**config.mk**
```make
export PLATFORM = asap7
export DESIGN_NAME = depth_analysis_scheduler
export DESIGN_NICKNAME = d
export VERILOG_FILES = /design/src/rtl/depth_sched_pkg.sv /design/src/rtl/depth_analysis_scheduler_rr_arbiter.sv /design/src/rtl/depth_analysis_scheduler.sv
export SDC_FILE = /design/constraint.sdc
export NUM_CORES = 1
export LEC_CHECK = 0
export BUFFER_PORTS_ARGS = -buffer_cell BUFx2_ASAP7_75t_R
export CORE_MARGIN = 1.5
export CORE_UTILIZATION = 50
export CORNER = BC
export CTS_CLUSTER_SIZE = 10
export DETAILED_ROUTE_END_ITERATION = 7
export GPL_ROUTABILITY_DRIVEN = 0
export GPL_TIMING_DRIVEN = 0
export PLACE_DENSITY = 0.94
export SETUP_SLACK_MARGIN = 15.0
export SLEW_MARGIN = 20
export SYNTH_ARGS = -nofsm -noshare
export SYNTH_HDL_FRONTEND = slang
export SYNTH_HIERARCHICAL = 1
export SYNTH_MINIMUM_KEEP_SIZE = 0
export SYNTH_SLANG_ARGS = --single-unit
```
**constraint.sdc**
```tcl
# times in ps, capacitances in fF
create_clock -name clk -period 290 [get_ports clk]
set_clock_uncertainty 5 [all_clocks]
set_input_delay 29 -clock clk [delete_from_list [all_inputs] [get_ports clk]]
set_output_delay 29 -clock clk [all_outputs]
set_load 3 [all_outputs]
```
**src/rtl/depth_sched_pkg.sv**
```systemverilog
// rtl/depth_sched_pkg.sv - shared types and field layout for the depth analysis scheduler
package depth_sched_pkg;

  typedef enum logic [1:0] {IDLE, WAIT, DELIVER} state_t;

  localparam int FEAT_W = 8;
  localparam int VEC_W  = 48;

  localparam int OFF_NUM_FF      = 0;
  localparam int OFF_PATH_LENGTH = 8;
  localparam int OFF_GATE_COUNT  = 16;
  localparam int OFF_FAN_OUT     = 24;
  localparam int OFF_FAN_IN      = 32;
  localparam int OFF_SIGNAL_IN   = 40;

  // First member lands in the MSBs, matching the packed slot layout
  typedef struct packed {
    logic [FEAT_W-1:0] signal_in;
    logic [FEAT_W-1:0] fan_in;
    logic [FEAT_W-1:0] fan_out;
    logic [FEAT_W-1:0] gate_count;
    logic [FEAT_W-1:0] path_length;
    logic [FEAT_W-1:0] num_ff;
  } feat_vec_t;

endpackage

```
**src/rtl/depth_analysis_scheduler_rr_arbiter.sv**
```systemverilog
// rtl/depth_analysis_scheduler_rr_arbiter.sv - combinational round-robin pick starting at ptr
module rr_arbiter #(
  parameter int NREQ = 4,
  parameter int IDW  = 3
) (
  input  logic [NREQ-1:0] req,
  input  logic [IDW-1:0]  ptr,
  output logic [NREQ-1:0] grant,
  output logic [IDW-1:0]  grant_id
);

  logic [IDW-1:0] lo_id;
  logic [IDW-1:0] hi_id;
  logic           hi_hit;

  // Lowest request at or above ptr wins; otherwise wrap to the lowest request overall
  always_comb begin
    lo_id  = '0;
    hi_id  = '0;
    hi_hit = 1'b0;
    for (int i = NREQ - 1; i >= 0; i--) begin
      if (req[i]) lo_id = IDW'(i);
      if (req[i] && (IDW'(i) >= ptr)) begin
        hi_id  = IDW'(i);
        hi_hit = 1'b1;
      end
    end
    grant_id = hi_hit ? hi_id : lo_id;
    grant    = '0;
    for (int i = 0; i < NREQ; i++) begin
      grant[i] = (|req) && (IDW'(i) == grant_id);
    end
  end

endmodule

```
**src/rtl/depth_analysis_scheduler.sv**
```systemverilog
// rtl/depth_analysis_scheduler.sv - shares one depth analyzer among NREQ requesters; DEPTH_STATS_EN adds delivery statistics
module depth_analysis_scheduler
  import depth_sched_pkg::*;
#(
  parameter int NREQ    = 4,
  parameter int ANA_LAT = 2,
  parameter int IDW     = 3
) (
  input  logic                  clk,
  input  logic                  rst_n,
  input  logic [NREQ-1:0]       req_valid,
  output logic [NREQ-1:0]       req_ready,
  input  logic [NREQ*VEC_W-1:0] req_vec,
  output logic [7:0]            ana_signal_in,
  output logic [7:0]            ana_fan_in,
  output logic [7:0]            ana_fan_out,
  output logic [7:0]            ana_gate_count,
  output logic [7:0]            ana_path_length,
  output logic [7:0]            ana_num_ff,
  input  logic [7:0]            ana_depth,
  output logic                  res_valid,
  input  logic                  res_ready,
  output logic [IDW-1:0]        res_id,
  output logic [7:0]            res_depth,
`ifdef DEPTH_STATS_EN
  output logic [7:0]            depth_max,
  input  logic [7:0]            thresh,
  output logic [15:0]           over_cnt,
`endif
  output logic                  busy
);

  state_t         state;
  logic [IDW-1:0] rr_ptr;
  logic [3:0]     cnt;
  logic [NREQ-1:0] grant;
  logic [IDW-1:0] grant_id;
  feat_vec_t      slot;

  rr_arbiter #(.NREQ(NREQ), .IDW(IDW)) u_arb (
    .req      (req_valid),
    .ptr      (rr_ptr),
    .grant    (grant),
    .grant_id (grant_id)
  );

  always_comb begin
    slot = '0;
    for (int i = 0; i < NREQ; i++) begin
      if (IDW'(i) == grant_id) slot = req_vec[i*VEC_W +: VEC_W];
    end
  end

  assign req_ready = (state == IDLE) ? grant : '0;
  assign busy      = (state != IDLE);

  always_ff @(posedge clk or negedge rst_n) begin
    if (!rst_n) begin
      state           <= IDLE;
      rr_ptr          <= '0;
      cnt             <= '0;
      ana_signal_in   <= '0;
      ana_fan_in      <= '0;
      ana_fan_out     <= '0;
      ana_gate_count  <= '0;
      ana_path_length <= '0;
      ana_num_ff      <= '0;
      res_valid       <= 1'b0;
      res_id          <= '0;
      res_depth       <= '0;
    end else begin
      case (state)
        IDLE: begin
          if (|grant) begin
            ana_signal_in   <= slot.signal_in;
            ana_fan_in      <= slot.fan_in;
            ana_fan_out     <= slot.fan_out;
            ana_gate_count  <= slot.gate_count;
            ana_path_length <= slot.path_length;
            ana_num_ff      <= slot.num_ff;
            res_id          <= grant_id;
            cnt             <= 4'(ANA_LAT - 1);
            state           <= WAIT;
          end
        end
        WAIT: begin
          if (cnt == 4'd0) begin
            res_depth <= ana_depth;
            res_valid <= 1'b1;
            state     <= DELIVER;
          end else begin
            cnt <= cnt - 4'd1;
          end
        end
        DELIVER: begin
          // Pointer moves past the owner so it has lowest priority next round
          if (res_ready) begin
            res_valid <= 1'b0;
            rr_ptr    <= (res_id == IDW'(NREQ - 1)) ? '0 : res_id + 1'b1;
            state     <= IDLE;
          end
        end
        default: state <= IDLE;
      endcase
    end
  end

`ifdef DEPTH_STATS_EN
  always_ff @(posedge clk or negedge rst_n) begin
    if (!rst_n) begin
      depth_max <= '0;
      over_cnt  <= '0;
    end else if (state == DELIVER && res_valid && res_ready) begin
      if (res_depth > depth_max) depth_max <= res_depth;
      if (res_depth > thresh && over_cnt != 16'hFFFF) over_cnt <= over_cnt + 16'd1;
    end
  end
`endif

endmodule

```
==> impl_metrics.json <==
{
  "wire_per_inst_um": 2.51,
  "yosys.area.top_type": "DFFASRHQNx1",
  "status": "finished clean",
  "ys_seq_area_share_pct": 33.0,
  "synth_top_area_share_pct": 33.0,
  "critPathCaptureType": "flop",
  "synth.most_common_cell": "AND2x2",
  "ant_nets": 0,
  "ir_drop_mv": 7.14,
  "whs_ps": 6.66,
  "yosysWarningCount": 33,
  "diodes": 0,
  "die_height_um": 15.6,
  "synth_area_um2": 79.3,
  "numCtsBuffers": 9,
  "vias": 6809,
  "timing.rr.start": "rr_ptr[1]",
  "first_iter_violations": 134,
  "final_nets": 1107,
  "path_max_fanout": 10,
  "cts.sinks": 69,
  "fp.coreArea_um2": 156,
  "post-route-min-period_ps": 272,
  "cp.required_ps": 318,
  "cts-root-buf": "BUFx4",
  "drive_gt1_share_pct": 64.2,
  "vias_per_cell": 6.84,
  "clk_latency_ps": 46,
  "synth_seq_cells": 69,
  "numPortBuffers": 271,
  "cts_tree": "done",
  "grt_pass1_vias": 6781,
  "max_slew_margin_pct": 85.0,
  "num_rows": 46,
  "synth_cell_type_count": 37,
  "fp.dieW_um": 15.6,
  "synth_area_leaders": "DFFASRHQNx1 33%, AO211x2 28%, AND2x2 11%",
  "cp.arrival_ps": 300,
  "fillerInstances": 729,
  "dieArea_um2": 243,
  "drt_first_pass_iters": 4,
  "regToRegSetupSlack_ps": 18,
  "syn_to_final_growth_pct": 38.2,
  "drc": 0,
  "period_share_pct": 93.7,
  "worst_slew_pin_slew_ps": 47.9,
  "wl_mm": 2.50,
  "reg2regPathDepth": 9,
  "start_kind": "flop",
  "synthCells": 525,
  "grt.overflow.total": 0,
  "clk_pin_slew_ps": 17,
  "max_freq_mhz": 3680,
  "async_flop_share_pct": 100,
  "grtUsageTotal_pct": 12.1,
  "hold_start": "req_vec[41]",
  "htreeDepth": 3,
  "power.total_mw": 2.95,
  "grt_pass1_wl_mm": 3.67,
  "startpoint": "rr_ptr[1]",
  "crit_type": "reg2reg",
  "power.density_mw_per_mm2": 27000,
  "io_pins": 272,
  "grt_start_max_net_pins": 70,
  "ys.flop_type": "DFFASRHQNx1",
  "cap_violations": 0,
  "yosys-top-cells-count": "99 x AND2x2, 96 x AO211x2, 76 x INVx1, 69 x DFFASRHQNx1, 49 x AO32x1",
  "setup_violations": 0,
  "syn_area_per_cell_um2": 0.151,
  "seqCellArea_um2": 26.2,
  "dp_hpwl_mm": 2.06,
  "p_leak_nw": 53.0,
  "multiInputGateArea_um2": 45.9,
  "rsz0062_at_grt": "yes",
  "min_path_type": "in2reg",
  "hold_depth": 3,
  "finish.utilization_pct": 70.4,
  "start_util_pct": 50.9,
  "hold_viol": 0,
  "clock_path_buffers": 2,
  "drv_slew": 0
}
-- flip-flops by register name, summed over array words and instances, names as in the netlist --
name,cells
ana_path_length,8
ana_gate_count,8
ana_num_ff,8
res_valid,1
ana_signal_in,8
res_depth,8
ana_fan_out,8
res_id,3
state,2
rr_ptr,3
ana_fan_in,8
cnt,4
-- critical path, stage by stage (launching register included) --
cell         delay (ps)
DFFASRHQNx1          45
INVx2                15
INVx1                14
NAND2x1              13
AOI221x1             26
OA221x2              31
OR4x2                37
NAND2x2              21
BUFx3                23
AO32x1               22
-- cell usage in the layout, fill, tap and decap left out, types with 5 or more instances in the layout --
cell and instances:
DFFASRHQNx1 69, BUFx3 19, BUFx2 319, INVx1 75, AND2x2 99, NAND2x1 5, AO32x1 49, AO21x1 12
TIEHIx1 69, OA21x2 7, AO211x2 96, AND3x1 10, NOR2x1 5, BUFx4 9, OAI21x1 5, AND4x1 9
-- cell type report --
type	count	area share, %
well taps	92	2.45
plain buffers	49	3.79
clock buffers	14	1.65
repair buffers	296	20.4
flip-flops and latches	69	23.9
tie cells	70	2.80
inverters	78	3.16
multi-input cells	327	41.9
-- metrics by stage --
stage	setup TNS (ps)	worst slack, ps	cells	area [µm²]
after floorplan	0	27.7	593	82.2
after global placement	0	2.18	956	105
after detailed placement	-5.16	-1.55	956	105
after CTS	0	15.5	981	108
after global routing	0	12.2	995	109
final	0	18.1	995	109
-- layer usage --
metal	wire length [µm]	track usage [%]
M5	235	6.81
M4	355	6.51
M2	741	21.4
M3	1170	24.7
M6	0	0
M7	0	0
-- worst paths after layout --
path	end
setup / recovery	ana_path_length[6]
hold / removal	ana_signal_in[1]
setup reg to reg	ana_path_length[6]
hold reg to reg	res_valid
max in group asynchronous	ana_gate_count[6]
min in group asynchronous	res_id[1]
-- power by group --
part           total (mW)  leakage, nW  internal [mW]  switching (mW)
registers           0.574         7.61          0.521          0.0525
clock network       0.279         1.49          0.155           0.124
logic                2.10         43.9           1.01            1.09
total                2.95         53.0           1.69            1.27
-- cell families after synthesis --
kind of cell	Yosys count	share of synthesized area, %
AOI/OAI and AO/OA	183	41.2
xor gates and xnor gates	1	0.202
buffers and inverters	127	9.20
DFF	69	33.0
other	2	0.110
and+or+nand+nor	143	16.3
-- repair_timing --
item | CTS | global route
hold buffers | 9 | 3
resized for setup | 7 | 7
pin swaps | 4 | 3
setup buffers | 2 | 9
hold endpoints to repair | 9 | 9
setup endpoints to repair | 49 | 50
Note: power is estimated with default switching activity, not from simulation.
